## src/rtl/mips_pipe_pkg.sv

```systemverilog
// Shared definitions for the MIPS pipeline registers (IF/ID, ID/EX, EX/MEM).
// Contents:
//   PC_W_DEF / INSTR_W_DEF - default PC and instruction widths
//   NOP_INSTR_DEFAULT      - bubble instruction (sll $0,$0,0)
//   buf_state_e            - occupancy of a two-entry elastic buffer
package mips_pipe_pkg;
  localparam int          PC_W_DEF          = 32;
  localparam int          INSTR_W_DEF       = 32;
  localparam logic [31:0] NOP_INSTR_DEFAULT = 32'h0000_0000;

  typedef enum logic [1:0] {
    EMPTY = 2'd0,
    ONE   = 2'd1,
    TWO   = 2'd2
  } buf_state_e;
endpackage

```

## src/rtl/elastic_buf2.sv

```systemverilog
// Two-entry elastic (skid) buffer with flush. The head entry lives in the main
// register and drives out_data; the skid register catches the one extra entry
// accepted while the consumer stalls. Both ready and valid are registered, so
// there is no combinational in_valid->in_ready or out_ready->out_valid path.
// Ports:
//   clk, rst             - clock, synchronous active-high reset
//   flush                - drop held and incoming entries
//   in_valid/in_ready    - producer handshake, in_data payload
//   out_valid/out_ready  - consumer handshake, out_data = head payload
module elastic_buf2
  import mips_pipe_pkg::*;
#(
  parameter int DATA_W = 64
) (
  input  logic              clk,
  input  logic              rst,
  input  logic              flush,
  input  logic              in_valid,
  output logic              in_ready,
  input  logic [DATA_W-1:0] in_data,
  output logic              out_valid,
  input  logic              out_ready,
  output logic [DATA_W-1:0] out_data
);
  buf_state_e        state, state_nx;
  logic [DATA_W-1:0] main_q, skid_q;
  logic              push, pop;

  assign push     = in_valid && in_ready;
  assign pop      = out_valid && out_ready;
  assign out_data = main_q;

  always_comb begin
    state_nx = state;
    unique case (state)
      EMPTY: if (push) state_nx = ONE;
      ONE: begin
        if (pop && !push)      state_nx = EMPTY;
        else if (push && !pop) state_nx = TWO;
      end
      TWO:     if (pop) state_nx = ONE;
      default: state_nx = EMPTY;
    endcase
    if (flush) state_nx = EMPTY;
  end

  // ready/valid are registered copies of the next-state occupancy.
  always_ff @(posedge clk) begin
    if (rst) begin
      state     <= EMPTY;
      in_ready  <= 1'b1;
      out_valid <= 1'b0;
      main_q    <= '0;
      skid_q    <= '0;
    end else begin
      state     <= state_nx;
      in_ready  <= (state_nx != TWO);
      out_valid <= (state_nx != EMPTY);
      if (flush) begin
        // Zeroing main makes the visible PC read 0 after a flush.
        main_q <= '0;
        skid_q <= '0;
      end else begin
        unique case (state)
          EMPTY: if (push) main_q <= in_data;
          ONE: begin
            if (push && pop) main_q <= in_data;
            else if (push)   skid_q <= in_data;
          end
          TWO:     if (pop) main_q <= skid_q;
          default: ;
        endcase
      end
    end
  end
endmodule

```

## src/rtl/if_id_elastic_reg.sv

```systemverilog
// IF/ID pipeline register built on a two-entry elastic buffer. Adds NOP
// substitution on the instruction when empty and a saturating counter of
// decode back-pressure cycles (out_valid && !out_ready).
// Ports:
//   clk, rst                      - clock, synchronous active-high reset
//   in_valid/in_ready, in_pc/in_instr    - fetch side
//   flush                         - taken branch/jump squash
//   out_valid/out_ready, out_pc/out_instr - decode side
//   stall_count                   - saturating back-pressure cycle count
module if_id_elastic_reg
  import mips_pipe_pkg::*;
#(
  parameter int                 PC_W      = PC_W_DEF,
  parameter int                 INSTR_W   = INSTR_W_DEF,
  parameter logic [INSTR_W-1:0] NOP_INSTR = INSTR_W'(NOP_INSTR_DEFAULT),
  parameter int                 CNT_W     = 16
) (
  input  logic               clk,
  input  logic               rst,
  input  logic               in_valid,
  output logic               in_ready,
  input  logic [PC_W-1:0]    in_pc,
  input  logic [INSTR_W-1:0] in_instr,
  input  logic               flush,
  output logic               out_valid,
  input  logic               out_ready,
  output logic [PC_W-1:0]    out_pc,
  output logic [INSTR_W-1:0] out_instr,
  output logic [CNT_W-1:0]   stall_count
);
  localparam int DATA_W = PC_W + INSTR_W;

  logic [DATA_W-1:0] head;

  elastic_buf2 #(.DATA_W(DATA_W)) u_buf (
    .clk      (clk),
    .rst      (rst),
    .flush    (flush),
    .in_valid (in_valid),
    .in_ready (in_ready),
    .in_data  ({in_pc, in_instr}),
    .out_valid(out_valid),
    .out_ready(out_ready),
    .out_data (head)
  );

  // PC keeps its last value when empty; only the instruction becomes a bubble.
  assign out_pc    = head[DATA_W-1 -: PC_W];
  assign out_instr = out_valid ? head[INSTR_W-1:0] : NOP_INSTR;

  // Flush does not clear the counter; a stalled flush cycle still counts.
  always_ff @(posedge clk) begin
    if (rst)
      stall_count <= '0;
    else if (out_valid && !out_ready && (stall_count != {CNT_W{1'b1}}))
      stall_count <= stall_count + CNT_W'(1);
  end
endmodule

```

## config.mk

```make
export PLATFORM = asap7
export DESIGN_NAME = if_id_elastic_reg
export DESIGN_NICKNAME = d
export VERILOG_FILES = /design/src/rtl/mips_pipe_pkg.sv /design/src/rtl/elastic_buf2.sv /design/src/rtl/if_id_elastic_reg.sv
export SDC_FILE = /design/constraint.sdc
export NUM_CORES = 1
export LEC_CHECK = 0
export ABC_CLOCK_PERIOD_IN_PS = 330
export BUFFER_PORTS_ARGS = -buffer_cell BUFx4_ASAP7_75t_R
export CORE_MARGIN = 3
export CORE_UTILIZATION = 42
export CORNER = BC
export CTS_CLUSTER_DIAMETER = 40
export DETAILED_ROUTE_END_ITERATION = 12
export SLEW_MARGIN = 20
export SYNTH_ARGS = -nofsm -noshare
export SYNTH_HDL_FRONTEND = slang
export SYNTH_SLANG_ARGS = --single-unit
```

## constraint.sdc

```tcl
# times in ps, capacitances in fF
create_clock -name clk -period 330 [get_ports clk]
set_clock_uncertainty 15 [all_clocks]
set_input_delay 49.5 -clock clk [delete_from_list [all_inputs] [get_ports clk]]
set_output_delay 49.5 -clock clk [all_outputs]
set_load 2 [all_outputs]
```

Yosys cells after proc, flatten, opt, wreduce, memory -nomap -nowiden
Index checks and enable logic that the tools add are counted.

cells by class
  $add $sub $neg = 1
  eq/ne operators = 7
  mux-type cells = 11
  bitwise logic cells = 1
  reductions and logical operators = 16

operator list
  operator               count
  $mux 64                3
  $pmux 64 s3            1
  $mux 32                1
  $add 16x1->16 const B  1
  $ne 16x16->1 const B   1
  $mux 2                 5
  $logic_and 1x1->1      7
  $ne 2x1->1 const B     3
  $pmux 2 s3             1
  $reduce_and 4->1       1
  $logic_not 1->1        3
  $reduce_and 3->1       1
  $reduce_bool 3->1      1
  $eq 2x1->1 const B     1
  $eq 2x2->1 const B     1
  $logic_not 2->1        1
  $ne 2x2->1 const B     1
  $reduce_bool 2->1      1
  $reduce_or 2->1        1
  $not 1->1              1

storage, ports and cells
  flip-flop bits (word level) = 148
  output and inout port bits = 82
  word-level logic and storage cells = 42

Logic depth before layout (Yosys ltp)
Gate-level depths: netlist of the first run.

  depth after elaboration = 8
  mapped depth = 7
  mapped depth without buffers = 4

By module
From an unflattened synthesis of the first run, not the netlist that was laid out.

unflattened totals
  cell total of the unflattened synthesis = 949
  area total of the unflattened synthesis = 112.616 µm²

by module, submodules not included
  module             times used  cells an instance  area an instance (µm²)  seq. area each (µm²)
  elastic_buf2       1           826                98.182                  38.491
  if_id_elastic_reg  1           123                14.434                  4.666

Worst setup path before layout of the first run
Ideal clock, no wire load.

  path type = in2reg
  from = input rst
  to = register u_buf.main_q[20] (netlist: u_buf.out_data[20])
  arrival time = 175.2 ps
  required time = 307.2 ps
  path slack = 132.0 ps
  stages on the path = 7
  buffers on the path = 3
  cells stage by stage = BUFx4f -> OR2x2 -> BUFx2 -> BUFx2 -> NOR2x1 -> OA211x2 -> AO21x1

on the way
  longest elaborated chain between the ends = 1

RTL lines
  what                       line                     RTL
  start, declared            if_id_elastic_reg.sv:19  input logic rst,
  $reduce_or 2->1 (no line)  -
  end signal, assigned       elastic_buf2.sv:65       EMPTY: if (push) main_q <= in_data;
  end signal, assigned       elastic_buf2.sv:67       if (push && pop) main_q <= in_data;
  end signal, assigned       elastic_buf2.sv:70       TWO: if (pop) main_q <= skid_q;
  end, declared              elastic_buf2.sv:26       logic [DATA_W-1:0] main_q, skid_q;

Every way passes these cells.
A chain may end at the register's enable or synchronous reset.

Worst setup path in the final report of the first run
  from = register u_buf.state[1]
  to = register u_buf.main_q[9] (netlist: u_buf.out_data[9])

on the way
  longest elaborated chain between the ends = 3
  elaborated cells on any way between the ends = 9
  classes of those cells = 5 x eq/ne; 1 x mux; 3 x reduce/logical

RTL lines
  what                                                              line                RTL
  start, declared                                                   elastic_buf2.sv:25  buf_state_e state, state_nx;
  start signal, assigned                                            elastic_buf2.sv:56  state <= state_nx;
  $eq 2x2->1, or another cell as far along                          elastic_buf2.sv:64  unique case (state)
  $ne 2x1->1 (no line) / $reduce_bool 3->1 (equally long branches)  -
  $reduce_and 4->1 (no line)                                        -

Several ways; a longest one is shown, not always the timed one.

==> impl_metrics.env, run 1 <==
export IMPL_cts_resized=0
export IMPL_cap_violations=0
export IMPL_yosysWarningCount=1
export IMPL_synth_comb_area_leader="compound AO/OA/AOI/OAI gates"
export IMPL_fin_tns_setup_ps=0
export IMPL_hold_viol_final=0
export IMPL_rr_worst_depth=5
export IMPL_final_cells=1225
export IMPL_p_per_area_nw_per_um2=12400
export IMPL_fin_crit_sh_pct=83.0
export IMPL_routabilityCongestion=0.530
export IMPL_ys_types=26
export IMPL_period_needed_ps=274
export IMPL_min_delay_path_depth=3
export IMPL_timing_final_ws_setup_ps=56.2
export IMPL_hp_class="input port to flop"
export IMPL_grt_pass1_wl_um=4530
export IMPL_crit_chain="INVx2, OR3x1, BUFx3, OA211x2, AO21x1"
export IMPL_cp_end_kind="flop"
export IMPL_final_cell_area_um2=138
export IMPL_drt_wl_total_um=2990
export IMPL_cts_made_buffers=17
export IMPL_routed_via_density=7.32
export IMPL_htree_levels=4
export IMPL_rrSetupSlack_ps=56
export IMPL_place_inst=1126
export IMPL_grt_max_degree=98
export IMPL_syn_inst=967
export IMPL_post_drt_wl_per_cell_um=2.44
export IMPL_rows=60
export IMPL_io_pins=151
export IMPL_cts_tree="built"
export IMPL_clock_path_buffers=2
export IMPL_max_stage_delay_ps=49
export IMPL_max_slew_margin_pct=44.2
export IMPL_crit_type="flop to flop"
export IMPL_ys_seq_area_share_pct=37.5
export IMPL_cp_required_ps=374
export IMPL_wl_m4_um=280
export IMPL_synth_xor_area_share_pct=0
export IMPL_crit_fanout=64
export IMPL_layout_common_cells="OA211x2 (202), AO21x1 (198), BUFx4 (151)"
export IMPL_maxSlewViolCount=0
export IMPL_hpwl_um=1970
export IMPL_port_buffers=150
export IMPL_grt_pass1_vias=8117
export IMPL_crit_arrival_ps=318
export IMPL_die_area_um2=508
export IMPL_grt_total_usage_pct=6.91
export IMPL_whs_ps=6.63
export IMPL_vdd_drop_max_mv=5.64
export IMPL_clock_root_buffer="BUFx4"
export IMPL_core_um2=267
export IMPL_placed_cell_area_um2=126
export IMPL_yosys_area_share_simple_pct=11.8
export IMPL_path_clk_slew_ps=16
export IMPL_initial_core_util_pct=43.1
export IMPL_synth_area_per_cell_um2=0.119
export IMPL_clk_latency_ps=63
export IMPL_synthAdderAreaFrac_pct=0
export IMPL_fin_nets=1161
export IMPL_post_place_ws_ps=64.4
export IMPL_drt_iter0_drc=281
export IMPL_fin_util_pct=51.7
export IMPL_overflow=0
export IMPL_syn_area_um2=115
export IMPL_status="finished clean"
export IMPL_drc=0
export IMPL_cp_slowest_cell="DFFHQNx1"
export IMPL_power_total_mw=1.70
export IMPL_syn_nets=1036
export IMPL_wl_m2_um=1200
export IMPL_drtAntennaViolNets=0
export IMPL_setup_viol=0
export IMPL_p_leak_nw=95.7
export IMPL_die_w_um=22.5
export IMPL_first_pass_iters=4
export IMPL_tightest_slew_ps=178
export IMPL_cp_start_kind="flop"
export IMPL_max_clock_freq_ghz=3.65
export IMPL_synth_compound_area_share_pct=37.5
export IMPL_m3_length_um=1340
export IMPL_final_common_cell="OA211x2"
export IMPL_antennaDiodeCount=0
export IMPL_die_y_um=22.5
export IMPL_num_vias=8964
export IMPL_clkSinkCount=148
export IMPL_area_growth_synth_to_final_pct=19.9
export IMPL_synth_seq_cells=148
export IMPL_drive_above_1_share_pct=48.0
export IMPL_rsz0062_at_grt="no"
-- cell type report --
class / count / area [um^2]
flip-flops and latches: 148 / 43.2
inverters: 119 / 5.22
repair buffers: 238 / 22.4
well taps: 120 / 3.50
multi-input cells: 568 / 56.9
clock inverters: 9 / 1.27
clock buffers: 23 / 5.35
fillers: 1448 / 129
-- Yosys cell counts --
master	n	area share, %
OA211x2	202	20
NOR2x1	72	5.5
OR3x1	6	0.46
NAND2x1	5	0.38
AND2x2	37	2.8
NOR3x1	2	0.28
OR5x1	1	0.10
DFFHQNx1	148	38
AND4x1	2	0.18
BUFx4f	1	0.10
OA21x2	6	0.53
INVx1	119	4.5
AND3x1	5	0.38
AOI211x1	2	0.30
BUFx3	4	0.30
AO32x1	1	0.10
OR2x2	5	0.38
BUFx2	125	7.9
AO21x1	198	15
BUFx6f	2	0.25
AO31x2	1	0.20
OR4x2	2	0.20
OR3x4	1	0.11
OR4x1	12	1.1
AOI21x1	2	0.20
OAI21x1	6	0.61
-- power breakdown --
group / switching (mW) / leakage (nW) / total [mW] / internal (mW)
Combinational: 0.101 / 65.4 / 0.210 / 0.109
Sequential: 0.00852 / 24.3 / 0.707 / 0.699
Clock: 0.306 / 5.87 / 0.787 / 0.480
-- cells by family (layout without fill, tap and decap cells) --
kind of cell,after synthesis,count (layout)
AO/OA/AOI/OAI,418,418
buffers and inverters,251,389
AND/OR/NAND/NOR,150,150
flip-flops,148,148
-- routing by layer --
layer  vias to the layer above  global-route usage (%)  part of all wire (%)
M1                        3585                       -                     -
M2                        4873                    15.8                    40
M3                         406                    12.4                    45
M4                         100                    2.86                   9.4
M5                           0                    2.84                   5.7
M6                           0                       0                     0
M7                           -                       0                     0
-- sequential cells by signal, indices dropped and copies added (netlist names) --
register         cells
stall_count         16
u_buf.in_ready       1
u_buf.out_data      64
u_buf.out_valid      1
u_buf.skid_q        64
u_buf.state          2
-- what timing repair did --
item                      4_1_cts  5_1_grt
setup buffers                   0        0
hold endpoints to repair       69        0
hold buffers                   67        0
-- path summary, 6_finish.rpt --
kind,start,endpoint
min,in_instr[18],u_buf.skid_q[18]
max reg2reg,u_buf.state[1],u_buf.out_data[9]
max,u_buf.state[1],u_buf.out_data[9]
min reg2reg,stall_count[0],stall_count[0]
-- critical path: cells and delay by family, from the launching register on --
kind	cells	cell delay, ps
DFF	1	49
buffers and inverters	2	80
and+or+nand+nor	1	34
AOI/OAI and AO/OA	2	63
Note: power is estimated with default switching activity, not from simulation.
==> inputs of run 2 (changes only) <==
ABC_AREA = 1   (was default)
ABC_CLOCK_PERIOD_IN_PS = 240   (was 330)
PLACE_DENSITY = 0.66   (was default)
clock period = 240 ps   (was 330 ps; I/O delays follow)
==> run 2 against run 1 <==
Net effect:
- worst setup slack got worse by 44 ps
- synthesized cell count decreased by 8.0%
- non-clock buffer count increased by 24
- sequential share of layout area decreased by 0.18 points
- flip-flop and latch count unchanged
- critical path type unchanged
- largest power group is now registers
- highest routed layer unchanged
==> impl_metrics.env, run 2 <==
export IMPL_maxSlewViolCount=0
export IMPL_tightest_slew_ps=140
export IMPL_max_clock_freq_ghz=4.38
export IMPL_synth_most_common_cell="NOR2x1"
export IMPL_clkSinkCount=148
export IMPL_vdd_drop_max_mv=5.42
export IMPL_routabilityCongestion=0.506
export IMPL_cap_violations=0
export IMPL_synth_area_leaders="DFFHQNx1 (39%), NOR2x1 (15%), AOI21x1 (8.1%), OAI21x1 (8.0%), OA21x2 (6.3%)"
export IMPL_synth_area_per_cell_um2=0.125
export IMPL_p_leak_nw=83.5
export IMPL_overflow=0
export IMPL_cts_made_buffers=17
export IMPL_rows=59
export IMPL_setup_viol=0
export IMPL_die_y_um=22.2
export IMPL_status="finished clean"
export IMPL_period_needed_ps=228
export IMPL_switching_share_pct=28.6
export IMPL_crit_type="flop to flop"
export IMPL_post_drt_wl_per_cell_um=1.93
export IMPL_io_pins=151
export IMPL_p_int_mw=1.60
export IMPL_p_per_area_nw_per_um2=16100
export IMPL_drtAntennaViolNets=0
export IMPL_hold_viol_final=0
export IMPL_fillerInstances=1332
export IMPL_first_pass_iters=2
export IMPL_drt_wl_total_um=2340
export IMPL_final_common_cell="NOR2x1"
export IMPL_crit_chain="BUFx3, INVx3, AND2x2, AO21x1, NAND2x2, BUFx6f, OAI21x1, AOI21x1"
export IMPL_synth_seq_cells=148
export IMPL_synthTopCellsByCount="NOR2x1 (188), DFFHQNx1 (148), AOI21x1 (77), BUFx2 (76), OAI21x1 (76)"
export IMPL_initial_core_util_pct=42.9
export IMPL_core_um2=258
export IMPL_p_seq_share_pct=44.3
export IMPL_max_slew_margin_pct=56.2
export IMPL_whs_ps=3.03
export IMPL_fin_crit_sh_pct=95.0
export IMPL_fin_util_pct=53.7
export IMPL_layout_common_cells="NOR2x1 (185), BUFx4 (151), DFFHQNx1 (148)"
export IMPL_clk_latency_ps=63
export IMPL_area_growth_synth_to_final_pct=25.0
export IMPL_syn_inst=890
export IMPL_yosysWarningCount=1
export IMPL_ys_seq_area_share_pct=38.9
export IMPL_cp_end_kind="flop"
export IMPL_cp_slowest_cell="DFFHQNx1"
export IMPL_ys_async_sr_fraction_pct=0
export IMPL_path_clk_slew_ps=15
export IMPL_grt_pass1_wl_um=3680
export IMPL_port_buffers=150
export IMPL_die_w_um=22.2
export IMPL_syn_area_um2=111
export IMPL_crit_arrival_ps=263
export IMPL_synth_ff_type="DFFHQNx1"
export IMPL_syn_nets=959
export IMPL_fin_tns_setup_ps=0
export IMPL_routed_via_density=6.16
export IMPL_drt_iter0_drc=137
export IMPL_drive_above_1_share_pct=40.8
export IMPL_antennaDiodeCount=0
export IMPL_rrSetupSlack_ps=12
export IMPL_p_comb_share_pct=14.2
export IMPL_power_switching_mw=0.640
export IMPL_grt_total_usage_pct=5.66
export IMPL_max_stage_delay_ps=42
export IMPL_netlist_area_leader_share_pct=38.9
export IMPL_clock_root_buffer="BUFx4"
export IMPL_crit_fanout=28
export IMPL_grt_pass1_vias=6995
export IMPL_clock_path_buffers=2
export IMPL_num_vias=7437
export IMPL_hp_class="input port to flop"
export IMPL_cp_start_kind="flop"
export IMPL_htree_levels=4
export IMPL_cp_required_ps=275
export IMPL_die_area_um2=495
export IMPL_cts_tree="built"
export IMPL_rsz0062_at_grt="no"
export IMPL_grt_max_degree=130
export IMPL_hpwl_um=1730
export IMPL_fin_nets=1146
export IMPL_drc=0
export IMPL_yosys_area_top_type="DFFHQNx1"
export IMPL_clock_power_share_pct=41.5
export IMPL_ys_types=25
[run 2: changes by cell type in the layout (fill, tap and decap cells not counted), moves of 32 or more]
| cell | previous run | this run |
|---|---|---|
| OA211x2 | 202 | 0 |
| AO21x1 | 198 | 70 |
| NOR2x1 | 71 | 185 |
| AOI21x1 | 2 | 77 |
| OAI21x1 | 6 | 76 |
| OA21x2 | 6 | 68 |
| INVx1 | 118 | 59 |
| AND2x2 | 37 | 69 |
[run 2: power groups by stage]
stage	Combinational (mW)	Sequential, mW	Clock (mW)
after floorplan	0.209	1.02	0
after global placement	0.285	1.02	0
final	0.317	0.992	0.928
after global routing	0.334	0.993	0.973
after detailed placement	0.286	1.02	0
after CTS	0.317	0.993	0.947
[run 2: cell type report]
cell class	instances	area (um^2)	area share, %
Multi-Input combinational cell	587	57.9	41.8
Sequential cell	148	43.2	31.1
Timing Repair Buffer	262	25.1	18.1
Clock buffer	18	3.60	2.60
Tap cell	118	3.44	2.48
Inverter	61	2.71	1.96
Clock inverter	14	2.65	1.91
[run 2: path summary, 6_finish.rpt]
path,start,to,cells after the start
setup reg to reg,u_buf.out_valid,u_buf.out_data[46],8
hold reg to reg,u_buf.out_data[36],u_buf.out_data[36],1
hold / removal,in_pc[18],u_buf.skid_q[50],4
setup / recovery,u_buf.out_valid,u_buf.out_data[46],8
[run 2: worst max-delay path, delay by kind of cell (launching register included)]
| family | cells | cell delay, ps |
|---|---|---|
| compound gates | 3 | 47 |
| buf+inv | 3 | 50 |
| simple gates | 2 | 43 |
| flops | 1 | 42 |
[run 2: what timing repair did]
action | CTS | global route
endpoints found under the setup margin | 32 | 20
pin swaps | 0 | 0
hold buffers | 79 | 10
resized for setup | 6 | 1
setup buffers | 1 | 0
endpoints found under the hold margin | 137 | 10
[run 2: routing by layer]
metal / global-route usage (%) / wire length [um] / share of wire [%] / vias up
M1: - / - / - / 3206
M2: 12.3 / 969 / 41 / 3874
M3: 10.2 / 1020 / 44 / 252
M4: 2.76 / 201 / 8.6 / 105
M5: 2.48 / 144 / 6.2 / 0
M6: 0 / 0 / 0 / 0
M7: 0 / 0 / 0 / -
[run 2: kinds of logic after synthesis]
logic type,after synthesis,share of synthesized area [%]
DFF,148,38.9
and+or+nand+nor,291,23.3
buffers and inverters,155,9.08
AOI/OAI and AO/OA,294,28.4
xor gates and xnor gates,2,0.289
[run 2: metrics by stage]
| stage | power (mW) | area, um^2 | worst slack [ps] | instances |
|---|---|---|---|---|
| floorplan | 1.23 | 111 | 29.1 | 890 |
| global placement | 1.31 | 126 | 27.4 | 1086 |
| detailed placement | 1.31 | 126 | 25.6 | 1086 |
| CTS | 2.26 | 138 | 10.1 | 1198 |
| global route | 2.30 | 139 | 2.71 | 1208 |
| finish | 2.24 | 139 | 11.9 | 1208 |
==> inputs of run 3 (changes only) <==
REMOVE_ABC_BUFFERS = 1   (was default)
==> run 3 against run 2 <==
Net effect:
- die area unchanged
- power grew 6.4%
- sequential share of layout area decreased by 0.19 points
- clock power up 15%
- utilization grew 0.35 points
- highest routed layer unchanged
- first-iteration DRC count down 36%
- critical path type unchanged
==> impl_metrics.env, run 3 (synthesized netlist as in run 2, its figures left out) <==
export IMPL_clock_path_buffers=2
export IMPL_cp_end_kind="flop"
export IMPL_crit_arrival_ps=276
export IMPL_layout_common_cells="NOR2x1 (186), BUFx4 (151), DFFHQNx1 (147)"
export IMPL_clock_root_buffer="BUFx4"
export IMPL_die_w_um=22.2
export IMPL_drt_iter0_drc=88
export IMPL_max_stage_delay_ps=43
export IMPL_path_clk_slew_ps=15
export IMPL_post_drt_wl_per_cell_um=1.95
export IMPL_num_vias=7419
export IMPL_hpwl_um=1730
export IMPL_timing_final_ws_setup_ps=0.345
export IMPL_drc=0
export IMPL_postCtsSetupBuffers=0
export IMPL_cp_required_ps=276
export IMPL_cp_slowest_cell="DFFHQNx1"
export IMPL_cts_tree="built"
export IMPL_die_y_um=22.2
export IMPL_cts_made_buffers=17
export IMPL_fillerInstances=1337
export IMPL_final_cells=1211
export IMPL_first_pass_iters=4
export IMPL_p_per_area_nw_per_um2=17100
export IMPL_initial_core_util_pct=42.9
export IMPL_hold_viol_final=0
export IMPL_overflow=0
export IMPL_status="finished clean"
export IMPL_core_um2=258
export IMPL_htree_levels=4
export IMPL_vdd_drop_max_mv=7.19
export IMPL_cap_violations=0
export IMPL_place_inst=1084
export IMPL_routed_via_density=6.13
export IMPL_tightest_slew_ps=188
export IMPL_routabilityCongestion=0.511
export IMPL_grt_max_degree=130
export IMPL_crit_chain="INVx2, NAND2x2, BUFx24, NOR2x1, AO21x1, OAI21x1, AOI21x1"
export IMPL_grt_pass1_wl_um=3700
export IMPL_period_needed_ps=240
export IMPL_crit_fanout=129
export IMPL_clk_latency_ps=64
export IMPL_port_buffers=150
export IMPL_rsz0062_at_grt="yes"
export IMPL_post_place_ws_ps=23.3
export IMPL_p_leak_nw=84.3
export IMPL_m3_length_um=1030
export IMPL_drtAntennaViolNets=0
export IMPL_clkSinkCount=148
export IMPL_maxSlewViolCount=0
export IMPL_max_clock_freq_ghz=4.17
export IMPL_cp_start_kind="flop"
export IMPL_rows=59
export IMPL_area_growth_synth_to_final_pct=25.8
export IMPL_die_area_um2=495
export IMPL_setup_viol=0
export IMPL_drive_above_1_share_pct=41.1
export IMPL_grt_total_usage_pct=5.70
export IMPL_top_layer="M5"
export IMPL_antennaDiodeCount=0
export IMPL_drt_wl_total_um=2360
export IMPL_max_slew_margin_pct=41.1
export IMPL_io_pins=151
export IMPL_wl_m2_um=950
export IMPL_crit_type="flop to flop"
export IMPL_hp_class="input port to flop"
export IMPL_fin_nets=1149
export IMPL_fin_tns_setup_ps=0
export IMPL_wl_m4_um=237
export IMPL_fin_crit_sh_pct=99.9
export IMPL_final_common_cell="NOR2x1"
export IMPL_grt_pass1_vias=7116
==> run 3: changes by cell type in the layout (fill, tap and decap cells not counted), moves of 2 or more <==
cell | before | now
BUFx24 | 2 | 4
BUFx2 | 89 | 96
BUFx3 | 12 | 9
INVx6 | 4 | 2
==> run 3: cell type report <==
class | instances | area (um^2) | share of cell area [%]
timing repair buffer | 265 | 25.1 | 18.0
inverter | 61 | 2.73 | 1.95
clock buffer | 22 | 4.99 | 3.58
clock inverter | 10 | 2.20 | 1.58
tap | 118 | 3.44 | 2.47
multi-input combinational | 587 | 57.9 | 41.5
sequential | 148 | 43.2 | 31.0
==> run 3: power by group <==
| part | switching [mW] | total (mW) | internal, mW |
|---|---|---|---|
| logic | 0.163 | 0.318 | 0.155 |
| registers | 0.0250 | 0.993 | 0.968 |
| clock network | 0.439 | 1.07 | 0.630 |
| total | 0.627 | 2.38 | 1.75 |
==> run 3: critical path: cells and delay by family, from the launching register on <==
kind            cells  cell delay, ps
compound gates      3              37
buf+inv             2              44
simple gates        2              31
flops               1              43
==> run 3: through the flow <==
step                cell area [um^2]  util, %  hold slack, ps  total power, mW
floorplan                        103        -            15.7             1.27
global placement                 125     48.5            21.1             1.31
detailed placement               125     48.5            21.2             1.31
CTS                              138     53.3          0.0616             2.39
global route                     139     54.0          0.0327             2.44
finish                           139     54.0            3.06             2.38
==> run 3: routing by layer <==
metal,up-vias,GRT usage (%)
M1,3212,-
M2,3846,11.9
M3,267,10.4
M4,94,3.58
M5,0,2.25
M6,0,0
M7,-,0
==> run 3: final timing paths <==
path / startpoint / end / slack, ps / cells after the start
setup / recovery: u_buf.state[1] / u_buf.out_data[58] / 0.3 / 7
hold / removal: in_instr[10] / u_buf.skid_q[10] / 3 / 4
setup reg to reg: u_buf.state[1] / u_buf.out_data[58] / 0.3 / 7
hold reg to reg: u_buf.out_data[45] / u_buf.out_data[45] / 21 / 1
==> run 3: timing repair <==
| item | CTS | global route |
|---|---|---|
| pin swaps | 0 | 1 |
| cloned | 0 | 0 |
| endpoints found under the hold margin | 136 | 24 |
| gates resized for setup | 6 | 3 |
| hold buffers | 71 | 24 |
| setup endpoints to repair | 26 | 16 |
